$ cat config.mk
export PLATFORM = ihp-sg13g2
export DESIGN_NAME = sum_window_averager
export DESIGN_NICKNAME = d
export VERILOG_FILES = /design/src/rtl/sum_window_averager.sv
export SDC_FILE = /design/constraint.sdc
export NUM_CORES = 1
export LEC_CHECK = 0
export BUFFER_PORTS_ARGS = -buffer_cell sg13g2_buf_4
export CORE_ASPECT_RATIO = 0.8
export CORE_MARGIN = 25
export CORE_UTILIZATION = 29
export DETAILED_ROUTE_END_ITERATION = 8
export GPL_TIMING_DRIVEN = 0
export PLACE_DENSITY = 0.45
export SYNTH_ARGS = -nofsm -noshare
export SYNTH_HDL_FRONTEND = slang
export SYNTH_SLANG_ARGS = --single-unit
$ cat constraint.sdc
create_clock -name clock -period 2 [get_ports clock]
set_clock_uncertainty 0.05 [all_clocks]
set_input_delay 0.1 -clock clock [delete_from_list [all_inputs] [get_ports clock]]
set_output_delay 0.1 -clock clock [all_outputs]
set_load 0.02 [all_outputs]
$ cat src/rtl/sum_window_averager.sv
// Windowed statistics stage: groups the adder's sum stream into blocks of 2**LOG2_N
// samples and emits truncated mean, min and max through a one-deep valid/ready register.
module sum_window_averager #(
    parameter int unsigned DATA_W = 10,
    parameter int unsigned LOG2_N = 3
) (
    input  logic              clock,
    input  logic              rst,
    input  logic              clear,
    input  logic              in_valid,
    output logic              in_ready,
    input  logic [DATA_W-1:0] in_sum,
    output logic              out_valid,
    input  logic              out_ready,
    output logic [DATA_W-1:0] out_avg,
    output logic [DATA_W-1:0] out_min,
    output logic [DATA_W-1:0] out_max,
    output logic [LOG2_N-1:0] win_count
);

    localparam int unsigned N     = 1 << LOG2_N;
    localparam int unsigned ACC_W = DATA_W + LOG2_N;
    localparam logic [LOG2_N-1:0] LAST = LOG2_N'(N - 1);

    logic [ACC_W-1:0]  acc;
    logic [ACC_W-1:0]  acc_sum;
    logic [DATA_W-1:0] run_min;
    logic [DATA_W-1:0] run_max;
    logic [DATA_W-1:0] min_next;
    logic [DATA_W-1:0] max_next;
    logic              closing;
    logic              accept;

    assign acc_sum  = acc + ACC_W'(in_sum);
    assign min_next = (in_sum < run_min) ? in_sum : run_min;
    assign max_next = (in_sum > run_max) ? in_sum : run_max;
    assign closing  = (win_count == LAST);

    // Only the window-closing sample waits on a held result; clear blocks intake.
    assign in_ready = !clear && !(closing && out_valid && !out_ready);
    assign accept   = in_valid && in_ready;

    // Running window accumulation and output register.
    always_ff @(posedge clock or posedge rst) begin
        if (rst) begin
            acc       <= '0;
            win_count <= '0;
            run_min   <= '1;
            run_max   <= '0;
            out_valid <= 1'b0;
            out_avg   <= '0;
            out_min   <= '0;
            out_max   <= '0;
        end else begin
            if (out_valid && out_ready) begin
                out_valid <= 1'b0;
            end

            if (clear) begin
                acc       <= '0;
                win_count <= '0;
                run_min   <= '1;
                run_max   <= '0;
            end else if (accept) begin
                if (closing) begin
                    // Result register is free here, so a same-cycle drain reloads it.
                    out_avg   <= acc_sum[ACC_W-1:LOG2_N];
                    out_min   <= min_next;
                    out_max   <= max_next;
                    out_valid <= 1'b1;
                    acc       <= '0;
                    win_count <= '0;
                    run_min   <= '1;
                    run_max   <= '0;
                end else begin
                    acc       <= acc_sum;
                    win_count <= win_count + LOG2_N'(1);
                    run_min   <= min_next;
                    run_max   <= max_next;
                end
            end
        end
    end

endmodule

$ cat ihp-sg13g2_excerpts/config.mk
# Some lines of ihp-sg13g2/config.mk
# A value set with ?= is a default, which the design's own settings replace.
export DONT_USE_CELLS += \
sg13g2_lgcp_1 \
sg13g2_sighold \
sg13g2_slgcp_1 \
sg13g2_dfrbp_2
export MIN_ROUTING_LAYER    ?= Metal2
export MAX_ROUTING_LAYER    ?= Metal5
$ cat ihp-sg13g2_excerpts/tech.lef
# Some lines of ihp-sg13g2/lef/sg13g2_tech.lef
LAYER Metal1
  TYPE ROUTING ;
  DIRECTION HORIZONTAL ;
  PITCH 0.42 ;
  WIDTH 0.16 ;
END Metal1
LAYER Metal2
  TYPE ROUTING ;
  DIRECTION VERTICAL ;
  PITCH 0.48 ;
  WIDTH 0.20 ;
END Metal2
LAYER Metal3
  TYPE ROUTING ;
  DIRECTION HORIZONTAL ;
  PITCH 0.42 ;
  WIDTH 0.20 ;
END Metal3
LAYER Metal4
  TYPE ROUTING ;
  DIRECTION VERTICAL ;
  PITCH 0.48 ;
  WIDTH 0.20 ;
END Metal4
LAYER Metal5
  TYPE ROUTING ;
  DIRECTION HORIZONTAL ;
  PITCH 0.42 ;
  WIDTH 0.20 ;
END Metal5
# Some lines of ihp-sg13g2/lef/sg13g2_stdcell.lef
SITE CoreSite
  CLASS CORE ;
  SIZE 0.48 BY 3.78 ;
END CoreSite
$ cat ihp-sg13g2_excerpts/setRC.tcl
# Some lines of ihp-sg13g2/setRC.tcl
# Resistance in kohm and capacitance in pF, per um of wire. Final timing uses extracted values instead.
set_layer_rc -layer Metal2 -resistance 2.53519E-03 -capacitance 1.69121E-04
set_layer_rc -layer Metal3 -resistance 1.54329E-03 -capacitance 1.82832E-04
set_layer_rc -layer Metal4 -resistance 6.31424E-04 -capacitance 1.66454E-04
set_layer_rc -layer Metal5 -resistance 6.84051E-04 -capacitance 8.57431E-05
set_wire_rc -signal -resistance 2.07259E-03 -capacitance 1.73072E-04
set_wire_rc -clock -resistance 2.48603E-03 -capacitance 1.44812E-04
$ cat ihp-sg13g2_excerpts/cells.lib
/* Excerpt of the cell library that the flow read, with its values unchanged. Cells: for some kinds
   of gate, the type with the most instances after synthesis of the first run. It also covers part
   of the worst setup path after synthesis of the first run. Some of that path's arcs have their
   delay table, with only the index points near the path's slews and loads. Of an arc's conditions,
   only those that set its delay on the path are kept. The other tables are samples, cut to their
   first index points. Other cells, attributes and tables are omitted. */
/* ihp-sg13g2/lib/sg13g2_stdcell_typ_1p20V_25C.lib */
library (sg13g2_stdcell_typ_1p20V_25C) {
  delay_model : table_lookup;
  capacitive_load_unit (1,pf);
  leakage_power_unit : "1pW";
  time_unit : "1ns";
  voltage_unit : "1V";
  input_threshold_pct_fall : 50;
  input_threshold_pct_rise : 50;
  nom_temperature : 25;
  nom_voltage : 1.2;
  output_threshold_pct_fall : 50;
  output_threshold_pct_rise : 50;
  slew_lower_threshold_pct_fall : 20;
  slew_lower_threshold_pct_rise : 20;
  slew_upper_threshold_pct_fall : 80;
  slew_upper_threshold_pct_rise : 80;
  operating_conditions (sg13g2_stdcell_typ_1p20V_25C) {
    process : 1;
    temperature : 25;
    voltage : 1.2;
  }
  lu_table_template (TIMING_DELAY_7x7ds1) {
    variable_1 : input_net_transition;
    variable_2 : total_output_net_capacitance;
  }
  power_lut_template (passive_POWER_7x1ds1) {
    variable_1 : input_transition_time;
  }
  cell (sg13g2_and4_1) {
    area : 14.5152;
    pin (X) {
      direction : "output";
      function : "(A*B*C*D)";
      timing () {
        related_pin : "A";
        timing_sense : positive_unate;
        timing_type : combinational;
        cell_rise (TIMING_DELAY_7x7ds1) {
          index_1 ("0.0966, 0.174");
          index_2 ("0.001, 0.0234");
          values ( \
            "0.14386, 0.227413", \
            "0.168425, 0.252895" \
          );
        }
      }
    }
    pin (A) {
      direction : "input";
      capacitance : 0.00236977;
    }
    pin (B) {
      direction : "input";
      capacitance : 0.00249579;
    }
    pin (C) {
      direction : "input";
      capacitance : 0.00249119;
    }
    pin (D) {
      direction : "input";
      capacitance : 0.00249915;
    }
  }
  cell (sg13g2_buf_4) {
    area : 14.5152;
    pin (X) {
      direction : "output";
      function : "A";
      timing () {
        related_pin : "A";
        timing_sense : positive_unate;
        timing_type : combinational;
        cell_rise (TIMING_DELAY_7x7ds1) {
          index_1 ("0.0966, 0.174");
          index_2 ("0.001, 0.0936");
          values ( \
            "0.112562, 0.189354", \
            "0.142069, 0.221334" \
          );
        }
      }
    }
    pin (A) {
      direction : "input";
      capacitance : 0.00370215;
    }
  }
  cell (sg13g2_dfrbpq_1) {
    area : 48.9888;
    cell_leakage_power : 510.516;
    pin (Q) {
      direction : "output";
      function : "IQ";
    }
    pin (CLK) {
      direction : "input";
      capacitance : 0.00276968;
      internal_power () {
        rise_power (passive_POWER_7x1ds1) {
          index_1 ("0.0186, 0.0966, 0.174");
          values ( \
            "0.0110468, 0.0106605, 0.0106869" \
          );
        }
      }
    }
    pin (D) {
      direction : "input";
      capacitance : 0.00141962;
    }
    pin (RESET_B) {
      direction : "input";
      capacitance : 0.00508666;
    }
    ff (IQ,IQN) {
      clear : "RESET_B'";
      clocked_on : "CLK";
      next_state : "D";
    }
  }
  cell (sg13g2_mux2_1) {
    area : 18.144;
    pin (X) {
      direction : "output";
      function : "(!S*A0)+(S*A1)";
      timing () {
        related_pin : "S";
        timing_sense : negative_unate;
        timing_type : combinational;
        when : "(A0 * !A1)";
        cell_fall (TIMING_DELAY_7x7ds1) {
          index_1 ("0.0186, 0.0966");
          index_2 ("0.001, 0.0234");
          values ( \
            "0.138607, 0.204684", \
            "0.171992, 0.237997" \
          );
        }
      }
    }
    pin (A0) {
      direction : "input";
      capacitance : 0.00278055;
    }
    pin (A1) {
      direction : "input";
      capacitance : 0.00288461;
    }
    pin (S) {
      direction : "input";
      capacitance : 0.00505031;
    }
  }
  cell (sg13g2_nand2_1) {
    area : 7.2576;
    cell_leakage_power : 81.2456;
    pin (Y) {
      direction : "output";
      function : "!(A*B)";
    }
    pin (A) {
      direction : "input";
      capacitance : 0.00288593;
    }
    pin (B) {
      direction : "input";
      capacitance : 0.00297812;
    }
  }
  cell (sg13g2_nand4_1) {
    area : 10.8864;
    pin (Y) {
      direction : "output";
      function : "!(A*B*C*D)";
      timing () {
        related_pin : "D";
        timing_sense : negative_unate;
        timing_type : combinational;
        cell_fall (TIMING_DELAY_7x7ds1) {
          index_1 ("0.0186, 0.0966, 0.174");
          index_2 ("0.001, 0.0234, 0.039");
          values ( \
            "0.0829563, 0.26089, 0.383439", \
            "0.108794, 0.289985, 0.412895", \
            "0.1265, 0.313436, 0.436884" \
          );
        }
      }
    }
    pin (A) {
      direction : "input";
      capacitance : 0.00287103;
    }
    pin (B) {
      direction : "input";
      capacitance : 0.00301034;
    }
    pin (C) {
      direction : "input";
      capacitance : 0.00302907;
    }
    pin (D) {
      direction : "input";
      capacitance : 0.00299934;
    }
  }
  cell (sg13g2_o21ai_1) {
    area : 9.072;
    cell_leakage_power : 126.64;
    pin (Y) {
      direction : "output";
      function : "!((A1+A2)*B1)";
    }
    pin (A1) {
      direction : "input";
      capacitance : 0.00337155;
    }
    pin (A2) {
      direction : "input";
      capacitance : 0.0033406;
    }
    pin (B1) {
      direction : "input";
      capacitance : 0.00320963;
    }
  }
}
Word-level counts from Yosys, hierarchy flattened

Cells that the tools add are included.
W data, S select, Z words.

Reduce and logical (&&, ||, !) cells: 10
Bitwise gates (word level): 1
Muxes and demuxes: 18
Magnitude comparators: 2
Eq/ne operators: 1
Add/subtract/negate cells: 2

Operators with widths:

| kind                  | count |
|---|---|
| $mux W10              | 8 |
| $mux W13              | 3 |
| $add A13 B10 Y13      | 1 |
| $gt A10 B10 Y1        | 1 |
| $lt A10 B10 Y1        | 1 |
| $mux W3               | 3 |
| $logic_and A1 B1 Y1   | 5 |
| $mux W1               | 4 |
| $add A3 B1 Y3 const B | 1 |
| $eq A3 B3 Y1 const B  | 1 |
| $logic_not A1 Y1      | 3 |
| $reduce_and A3 Y1     | 1 |
| $reduce_bool A2 Y1    | 1 |
| $not A1 Y1            | 1 |

Register bits: 67

Depth between registers and ports, before layout

Gate-level depths: netlist of the first run.

Depth in word-level cells: 8
Depth in mapped cells: 12

Worst setup path after synthesis of the first run

No wires, ideal clock.

Path kind: flip-flop to flip-flop
Start: reg run_max[5]
End: reg out_max[3]
Path slack: 306 ps
Path buffers: 2
Arrival: 1516 ps
Period minus slack after synthesis: 1694 ps
Cell stages (with the launch flop): 12
Cell sequence: dfrbpq_1 inv_1 a22oi_1 and4_1 nand4_1 nor4_2 nor2_1 a221oi_1 buf_4 buf_8 mux2_1 o21ai_1

Cells in the longest elaborated chain, start to end: 2

RTL lines:

| item                     | line | RTL |
|---|---|---|
| start: declaration       | 28   | `logic [DATA_W-1:0] run_max;` |
| start signal: assignment | 79   | `run_max <= max_next;` |
| $gt A10 B10 Y1           | 36   | `assign max_next = (in_sum > run_max) ? in_sum : run_max;` |
| $mux W10                 | 36   |  |
| end signal: assignment   | 69   | `out_max <= max_next;` |
| end: declaration         | 17   | `output logic [DATA_W-1:0] out_max,` |

No other way between the ends.
A chain may end at the register's enable or synchronous reset.

Final worst setup path of the first run

Start: in in_sum[4]
End: reg run_max[8]

Cells in the longest elaborated chain, start to end: 5

RTL lines:

| item               | line | RTL |
|---|---|---|
| start: declaration | 12   | `input logic [DATA_W-1:0] in_sum,` |
| $gt A10 B10 Y1     | 36   |  |
| $mux W10           | 36   |  |
| $mux W10           | 65   | `if (closing) begin` |
| $mux W10           | 64   | `end else if (accept) begin` |
| $mux W10           | 59   | `if (clear) begin` |

No other way between the ends. The select of a mux whose other input is x is not followed.

Cells and area after synthesis of the first run, for the excerpt's cell types

Instances and area:

| library cell                  | count | total area (um2) |
|---|---|---|
| o21ai_1                       | 73    | 662.3 |
| dfrbpq_1                      | 67    | 3282.2 |
| nand2_1                       | 56    | 406.4 |
| mux2_1                        | 17    | 308.4 |
| nand4_1                       | 3     | 32.7 |
| buf_4                         | 2     | 29.0 |
| and4_1                        | 1     | 14.5 |
| types not in the excerpt (27) | 250   | 2695.9 |
| all cells                     | 469   | 7431.4 |

Cell delays on the worst setup path before layout of the first run

No wires, ideal clock.

Path kind: flip-flop to flip-flop
Launch clock arrival: 0.0000 ns

Arcs:

| library cell | pins     | edge in and out | slew at the input (ns) | fanout | output load (pF) | arc delay (ns) | output arrival (ns) |
|---|---|---|---|---|---|---|---|
| dfrbpq_1     | CLK -> Q | rise -> rise    | 0.0000                 | 3      | 0.0086           | 0.1693         | 0.1693 |
| inv_1        | A -> Y   | rise -> fall    | 0.0461                 | 2      | 0.0059           | 0.0403         | 0.2096 |
| a22oi_1      | A2 -> Y  | fall -> rise    | 0.0296                 | 4      | 0.0116           | 0.1275         | 0.3371 |
| and4_1       | A -> X   | rise -> rise    | 0.1366                 | 1      | 0.0031           | 0.1645         | 0.5016 |
| nand4_1      | D -> Y   | rise -> fall    | 0.0413                 | 1      | 0.0054           | 0.1252         | 0.6268 |
| nor4_2       | D -> Y   | fall -> rise    | 0.1237                 | 6      | 0.0184           | 0.1999         | 0.8266 |
| nor2_1       | B -> Y   | rise -> fall    | 0.2205                 | 1      | 0.0030           | 0.0685         | 0.8951 |
| a221oi_1     | A2 -> Y  | fall -> rise    | 0.0505                 | 1      | 0.0039           | 0.1566         | 1.0517 |
| buf_4        | A -> X   | rise -> rise    | 0.1196                 | 8      | 0.0421           | 0.1558         | 1.2075 |
| buf_8        | A -> X   | rise -> rise    | 0.0613                 | 10     | 0.0340           | 0.0896         | 1.2971 |
| mux2_1       | S -> X   | rise -> fall    | 0.0321                 | 1      | 0.0032           | 0.1508         | 1.4478 |
| o21ai_1      | A2 -> Y  | fall -> rise    | 0.0368                 | 1      | 0.0014           | 0.0682         | 1.5161 |

Arrival: 1.5161 ns
Required time: 1.8217 ns
Path slack: 0.3057 ns

==> impl_metrics.env, run 1 <==
export IMPL_outcome="finished, violations left"
export IMPL_violations="fanout limit"
export IMPL_cts_buffer_depth=2
export IMPL_finalSetupTns_ps=0
export IMPL_gr_usage_metal2=0.126
export IMPL_multi_input_area_um2=3460
export IMPL_die_area_um2=44200
export IMPL_path_delay_family="buffers and inverters"
export IMPL_cp_start_kind="input pin"
export IMPL_r2r_slack_ps=140
export IMPL_io_buffers=39
export IMPL_start_util=0.298
export IMPL_grt_overflow_total=0
export IMPL_first_global_vias=3909
export IMPL_antenna_left=0
export IMPL_hpwl_mm=15.0
export IMPL_synth_top_area_share=0.442
export IMPL_p_comb_frac=0.120
export IMPL_p_leak_nw=1030
export IMPL_fin_cells=595
export IMPL_whs_ps=60.5
export IMPL_cts_htree_levels=4
export IMPL_nWellTaps=0
export IMPL_rr_endpoint="run_max[8]"
export IMPL_clkSinkCount=67
export IMPL_drv_slew=0
export IMPL_final_nets=599
export IMPL_peakVddDrop_mv=15.1
export IMPL_metal3_usage=0.115
export IMPL_power_density_nw_per_um2=445
export IMPL_coreArea_um2=24900
export IMPL_drtIter0Drc=191
export IMPL_final_core_util=0.377
export IMPL_fin_ws_ps=111
export IMPL_switching_share=0.199
export IMPL_place_congestion=0.489
export IMPL_arrival_ps=2010
export IMPL_synthMuxAreaShare=0.0415
export IMPL_synth_compound_area_frac=0.179
export IMPL_synth_area_um2=7430
export IMPL_antenna_diode_count=0
export IMPL_path_class="in -> reg"
export IMPL_avgSynthCellArea_um2=15.8
export IMPL_cts_tree="built"
export IMPL_critPathCaptureType="flip-flop"
export IMPL_first_pass_iters=4
export IMPL_grt_max_degree=17
export IMPL_cp_cell_sequence="dlygate4sd3_1, buf_8, a22oi_1, and4_1, nand4_1, nor4_2, nor2_1, a221oi_1, buf_4, a21o_1, buf_8, buf_4, a21o_1"
export IMPL_cp_required_ps=2120
export IMPL_synth_xor_area_share=0.0488
export IMPL_p_int_mw=3.34
export IMPL_period_needed_ps=1890
export IMPL_area_growth_synth_to_final_pct=26.2
export IMPL_clk_pin_slew_worst_paths_ps=30
export IMPL_die_h_um=193
export IMPL_wirelength_mm=19.2
export IMPL_dp_cells=544
export IMPL_drv_fanout=1
export IMPL_syn_num_nets=484
export IMPL_synth_cells=469
export IMPL_rr_worst_depth=13
export IMPL_hold_depth=3
export IMPL_crit_start="in_sum[4]"
export IMPL_total_power_mw=4.17
export IMPL_wl_per_cell_um=32.3
export IMPL_antenna_found_initial=0
export IMPL_pwr_share_seq=0.464
export IMPL_ys_seq_elements=67
export IMPL_synth_warnings=1
export IMPL_fmax_mhz=529
export IMPL_cts_root_buffer="buf_8"
export IMPL_layout_area_seq_um2=3290
export IMPL_reg2reg_from="run_max[8]"
export IMPL_grt_pass1_wl_mm=28.5
export IMPL_use_metal4=0.000101
export IMPL_num_rows=37
export IMPL_maxSlewHeadroom=0.767
export IMPL_hp_class="in -> reg"
export IMPL_num_vias=3714
export IMPL_p_sw_uw=832
export IMPL_post_drt_via_cell_ratio=6.24
export IMPL_hold_viol=0
export IMPL_ys_types=34
export IMPL_final_area_um2=9380
export IMPL_yosysTopAreaCell="dfrbpq_1"
export IMPL_hp_start="in_sum[6]"
export IMPL_io_pins=50
export IMPL_drcViolationCount=0
export IMPL_busiest_layer="Metal2"
export IMPL_dpl_cell_area_um2=8260
export IMPL_p_clk_frac=0.416
export IMPL_max_cap_violations=0
export IMPL_synth_area_leaders="dfrbpq_1 44%, o21ai_1 8.9%, nand2_1 5.5%"
export IMPL_crit_fanout=8
export IMPL_slowest_stage="dlygate4sd3_1"
export IMPL_fin_crit_sh=0.944
export IMPL_insertion_delay_ps=300
export IMPL_max_stage_delay_ps=380
export IMPL_synth_simple_area_share=0.194
export IMPL_synth_comb_area_leader="simple AND/OR/NAND/NOR gates"
export IMPL_num_fill_cells=1618
export IMPL_cts_buffers=17
export IMPL_grt_usage=0.0604
export IMPL_pre_cts_ws_ps=-489
export IMPL_die_x_um=229
export IMPL_path_buf_inv=5
export IMPL_worst_pin_slew_ps=584
export IMPL_drive_above_1_share=0.192
export IMPL_holdPathEnd="out_max[6]"
export IMPL_synth_seq_area_share=0.442
export IMPL_finalSetupViolCount=0
Yosys cell counts:
| cell | instances |
|---|---|
| and4_1 | 1 |
| dfrbpq_1 | 67 |
| nor2b_1 | 4 |
| a22oi_1 | 9 |
| inv_1 | 25 |
| nor2_1 | 27 |
| and3_1 | 5 |
| o21ai_1 | 73 |
| buf_1 | 19 |
| nor3_1 | 25 |
| nand3b_1 | 1 |
| nor2_2 | 3 |
| or2_1 | 4 |
| buf_8 | 12 |
| xor2_1 | 5 |
| or3_1 | 5 |
| nand4_1 | 3 |
| nand2_1 | 56 |
| nand2_2 | 4 |
| inv_2 | 1 |
| nand2b_1 | 6 |
| xnor2_1 | 20 |
| mux2_1 | 17 |
| buf_4 | 2 |
| nor4_2 | 3 |
| buf_2 | 2 |
| a21oi_1 | 24 |
| and2_2 | 1 |
| a221oi_1 | 7 |
| and2_1 | 7 |
| nand3_1 | 8 |
| or2_2 | 1 |
| buf_16 | 2 |
| a21o_1 | 20 |
timing repair:
item	CTS	global route
setup endpoints to repair	36	51
gates resized for setup	15	16
hold buffers	4	0
hold endpoints to repair	6	0
pin swaps	5	9
setup buffers	9	10
power groups by stage:
stage               Combinational, mW  Clock [mW]  Sequential, mW
floorplan                       0.334           0            1.95
detailed placement              0.457           0            1.95
global placement                0.430           0            1.96
CTS                             0.480        1.77            1.93
global route                    0.553        1.82            1.94
finish                          0.499        1.74            1.94
sequential cells by signal, indices dropped and copies added, names as in the netlist:
name       cells
win_count      3
acc           13
out_avg       10
out_min       10
run_max       10
out_valid      1
out_max       10
run_min       10
cells by family after synthesis:
family          count (synthesis)
mux                            17
buf+inv                        63
flops                          67
simple gates                  164
compound gates                133
xor+xnor                       25
cells in the final DEF, fill, tap and decap left out, drive strengths merged, types with 9 or more instances in the layout:
master	netlist	routed
a22oi	9	9
xnor2	20	20
a21o	20	20
inv	26	39
a21oi	24	24
nor2	30	30
mux2	17	17
o21ai	73	73
dfrbpq	67	67
buf	37	146
nand2	60	60
nor3	25	25
worst min-delay path, cell delays in order:
cell and delay, ps:
buf_4 70, mux2_1 90, mux2_1 90
per-layer routing:
metal	share of wire	vias to the layer above	routed length, µm
Metal5	0	-	0
Metal2	0.44	1730	8500
Metal1	-	1912	-
Metal4	0.020	0	381
Metal3	0.54	72	10300
worst max path at each step:
stage | endpoint | slack (ps) | cells past startpoint
2_1_floorplan | out_max[3] | 310 | 11
3_3_place_gp | out_max[5] | -220 | 2
3_5_place_dp | out_max[2] | -490 | 13
4_1_cts | out_max[2] | 4 | 13
5_1_grt | out_min[1] | -4 | 15
6_report | run_max[8] | 110 | 13
area by class of cell:
class	count	area share
clock buffers	17	0.0799
plain buffers	35	0.0584
multi-input cells	339	0.368
repair buffers	98	0.120
clock inverters	13	0.00754
inverters	26	0.0157
flip-flops and latches	67	0.350
No activity file was read; power rests on OpenSTA's default activity.
==> run 2: changes to the inputs <==
--- a/config.mk
+++ b/config.mk
@@ -5,13 +5,13 @@
 export SDC_FILE = /design/constraint.sdc
 export NUM_CORES = 1
 export LEC_CHECK = 0
-export BUFFER_PORTS_ARGS = -buffer_cell sg13g2_buf_4
 export CORE_ASPECT_RATIO = 0.8
 export CORE_MARGIN = 25
 export CORE_UTILIZATION = 29
 export DETAILED_ROUTE_END_ITERATION = 8
+export DONT_BUFFER_PORTS = 1
 export GPL_TIMING_DRIVEN = 0
-export PLACE_DENSITY = 0.45
+export PLACE_DENSITY = 0.43
 export SYNTH_ARGS = -nofsm -noshare
 export SYNTH_HDL_FRONTEND = slang
 export SYNTH_SLANG_ARGS = --single-unit
==> run 2 against run 1 <==
  * The flow still finishes with violations (fanout limit)
  * Sequential power about the same
  * Fmax increased by 0.63%
  * Combinational power is 4% lower
  * Utilization shrank 2.4 points
  * First-iteration DRC count shrank 23%
  * Register-to-register slack got worse by 20 ps
  * Total power shrank 0.31%
  * Largest cell class unchanged
==> impl_metrics.env, run 2 (synthesized netlist as in run 1, its figures left out) <==
export IMPL_outcome="finished, violations left"
export IMPL_violations="fanout limit"
export IMPL_clkSinkCount=67
export IMPL_p_clk_frac=0.417
export IMPL_max_cap_violations=0
export IMPL_place_congestion=0.492
export IMPL_hold_viol=0
export IMPL_period_needed_ps=1880
export IMPL_cp_required_ps=2120
export IMPL_p_comb_frac=0.116
export IMPL_p_sw_uw=827
export IMPL_wl_per_cell_um=34.6
export IMPL_die_x_um=229
export IMPL_dp_cells=506
export IMPL_antenna_diode_count=0
export IMPL_antenna_found_initial=0
export IMPL_dpl_cell_area_um2=7700
export IMPL_p_leak_nw=1060
export IMPL_reg2reg_from="run_max[6]"
export IMPL_critPathCaptureType="flip-flop"
export IMPL_hold_depth=2
export IMPL_rr_endpoint="out_max[4]"
export IMPL_final_area_um2=8770
export IMPL_area_growth_synth_to_final_pct=18.1
export IMPL_die_area_um2=44200
export IMPL_maxSlewHeadroom=0.874
export IMPL_grt_max_degree=17
export IMPL_coreArea_um2=24900
export IMPL_num_rows=37
export IMPL_hpwl_mm=14.8
export IMPL_finalSetupViolCount=0
export IMPL_cts_root_buffer="buf_8"
export IMPL_largest_reg_flops=13
export IMPL_fin_crit_sh=0.938
export IMPL_r2r_slack_ps=120
export IMPL_p_int_mw=3.33
export IMPL_worst_pin_slew_ps=315
export IMPL_grt_pass1_wl_mm=27.9
export IMPL_antenna_left=0
export IMPL_switching_share=0.199
export IMPL_insertion_delay_ps=300
export IMPL_first_global_vias=3699
export IMPL_cts_buffers=17
export IMPL_num_fill_cells=1635
export IMPL_power_density_nw_per_um2=474
export IMPL_drv_fanout=1
export IMPL_crit_end="out_max[4]"
export IMPL_grt_usage=0.0592
export IMPL_pwr_share_seq=0.467
export IMPL_arrival_ps=2000
export IMPL_drtIter0Drc=148
export IMPL_nWellTaps=0
export IMPL_hp_class="in -> reg"
export IMPL_rr_worst_depth=11
export IMPL_peakVddDrop_mv=22.4
export IMPL_fin_cells=545
export IMPL_first_pass_iters=4
export IMPL_start_util=0.298
export IMPL_final_cell_mix="73 x o21ai_1, 61 x dfrbpq_1, 56 x nand2_1, 49 x buf_1, 37 x inv_1"
export IMPL_wirelength_mm=18.8
export IMPL_cts_tree="built"
export IMPL_cp_start_kind="flip-flop"
export IMPL_io_buffers=0
export IMPL_drv_slew=0
export IMPL_finalSetupTns_ps=0
export IMPL_path_class="reg -> reg"
export IMPL_cts_buffer_depth=2
export IMPL_drive_above_1_share=0.136
export IMPL_fmax_mhz=533
export IMPL_final_nets=549
export IMPL_clk_pin_slew_worst_paths_ps=30
export IMPL_post_drt_via_cell_ratio=6.40
export IMPL_num_vias=3486
export IMPL_cts_htree_levels=4
export IMPL_crit_start="run_max[6]"
export IMPL_whs_ps=23.7
export IMPL_io_pins=50
export IMPL_regMostFlops="acc"
export IMPL_final_common_cell="o21ai_1"
export IMPL_crit_fanout=4
export IMPL_drcViolationCount=0
export IMPL_grt_overflow_total=0
export IMPL_die_h_um=193
run 2: cell count changes in the layout (fill, tap and decap cells not counted), moves of 2 or more:
cell / change
buf_1: -3
a21oi_1: -2
dfrbpq_2: +4
buf_8: +3
dfrbpq_1: -4
buf_4: -40
a21oi_2: +2
buf_2: -9
run 2: worst min path at each step:
stage	end	startpoint	slack [ps]
global placement	out_valid	out_ready	190
detailed placement	out_valid	out_ready	200
finish	win_count[2]	clear	20
global route	out_max[6]	in_sum[6]	30
CTS	win_count[2]	clear	7
floorplan	out_valid	out_ready	180
run 2: power by group through the flow:
stage / Clock (mW) / Combinational (mW) / Sequential (mW)
CTS: 1.76 / 0.463 / 1.94
global route: 1.83 / 0.532 / 1.95
global placement: 0 / 0.419 / 1.96
finish: 1.74 / 0.481 / 1.94
floorplan: 0 / 0.334 / 1.95
detailed placement: 0 / 0.447 / 1.95
run 2: per-stage QoR:
stage / utilization / setup WS, ps / power (mW)
after floorplan: - / 306 / 2.28
after global placement: 0.298 / -252 / 2.38
after detailed placement: 0.309 / -646 / 2.40
after CTS: 0.348 / 1.57 / 4.17
after global routing: 0.352 / -11.7 / 4.31
final: 0.352 / 123 / 4.16
run 2: worst max-delay path, cell delays in order (launching register included):
cell	delay, ps
dfrbpq_2	190
xor2_1	100
a221oi_1	220
nand4_1	230
nor4_2	160
nor2_1	60
a221oi_1	160
buf_4	150
buf_8	80
buf_8	70
mux2_1	170
o21ai_1	100
run 2: layout make-up:
cell class	instances	area, µm²	area share
multi-input cells	339	3470	0.396
flip-flops and latches	67	3290	0.375
clock buffers	17	749	0.0854
plain buffers	33	532	0.0606
repair buffers	50	510	0.0581
inverters	26	145	0.0165
clock inverters	13	70.8	0.00806
run 2: routing by layer:
metal | part of all wire | routed length [µm] | global-route usage | vias up
Metal2 | 0.44 | 8320 | 0.117 | 1648
Metal5 | 0 | 0 | 0 | -
Metal4 | 0.0085 | 161 | 0 | 0
Metal3 | 0.55 | 10400 | 0.119 | 39
Metal1 | - | - | - | 1799
run 2: what timing repair did:
action	4_1_cts	5_1_grt
pin swaps	7	8
hold buffers	3	0
gates resized for setup	22	17
setup buffers	6	4
endpoints found under the hold margin	3	0
cloned	0	0
setup endpoints to repair	54	46
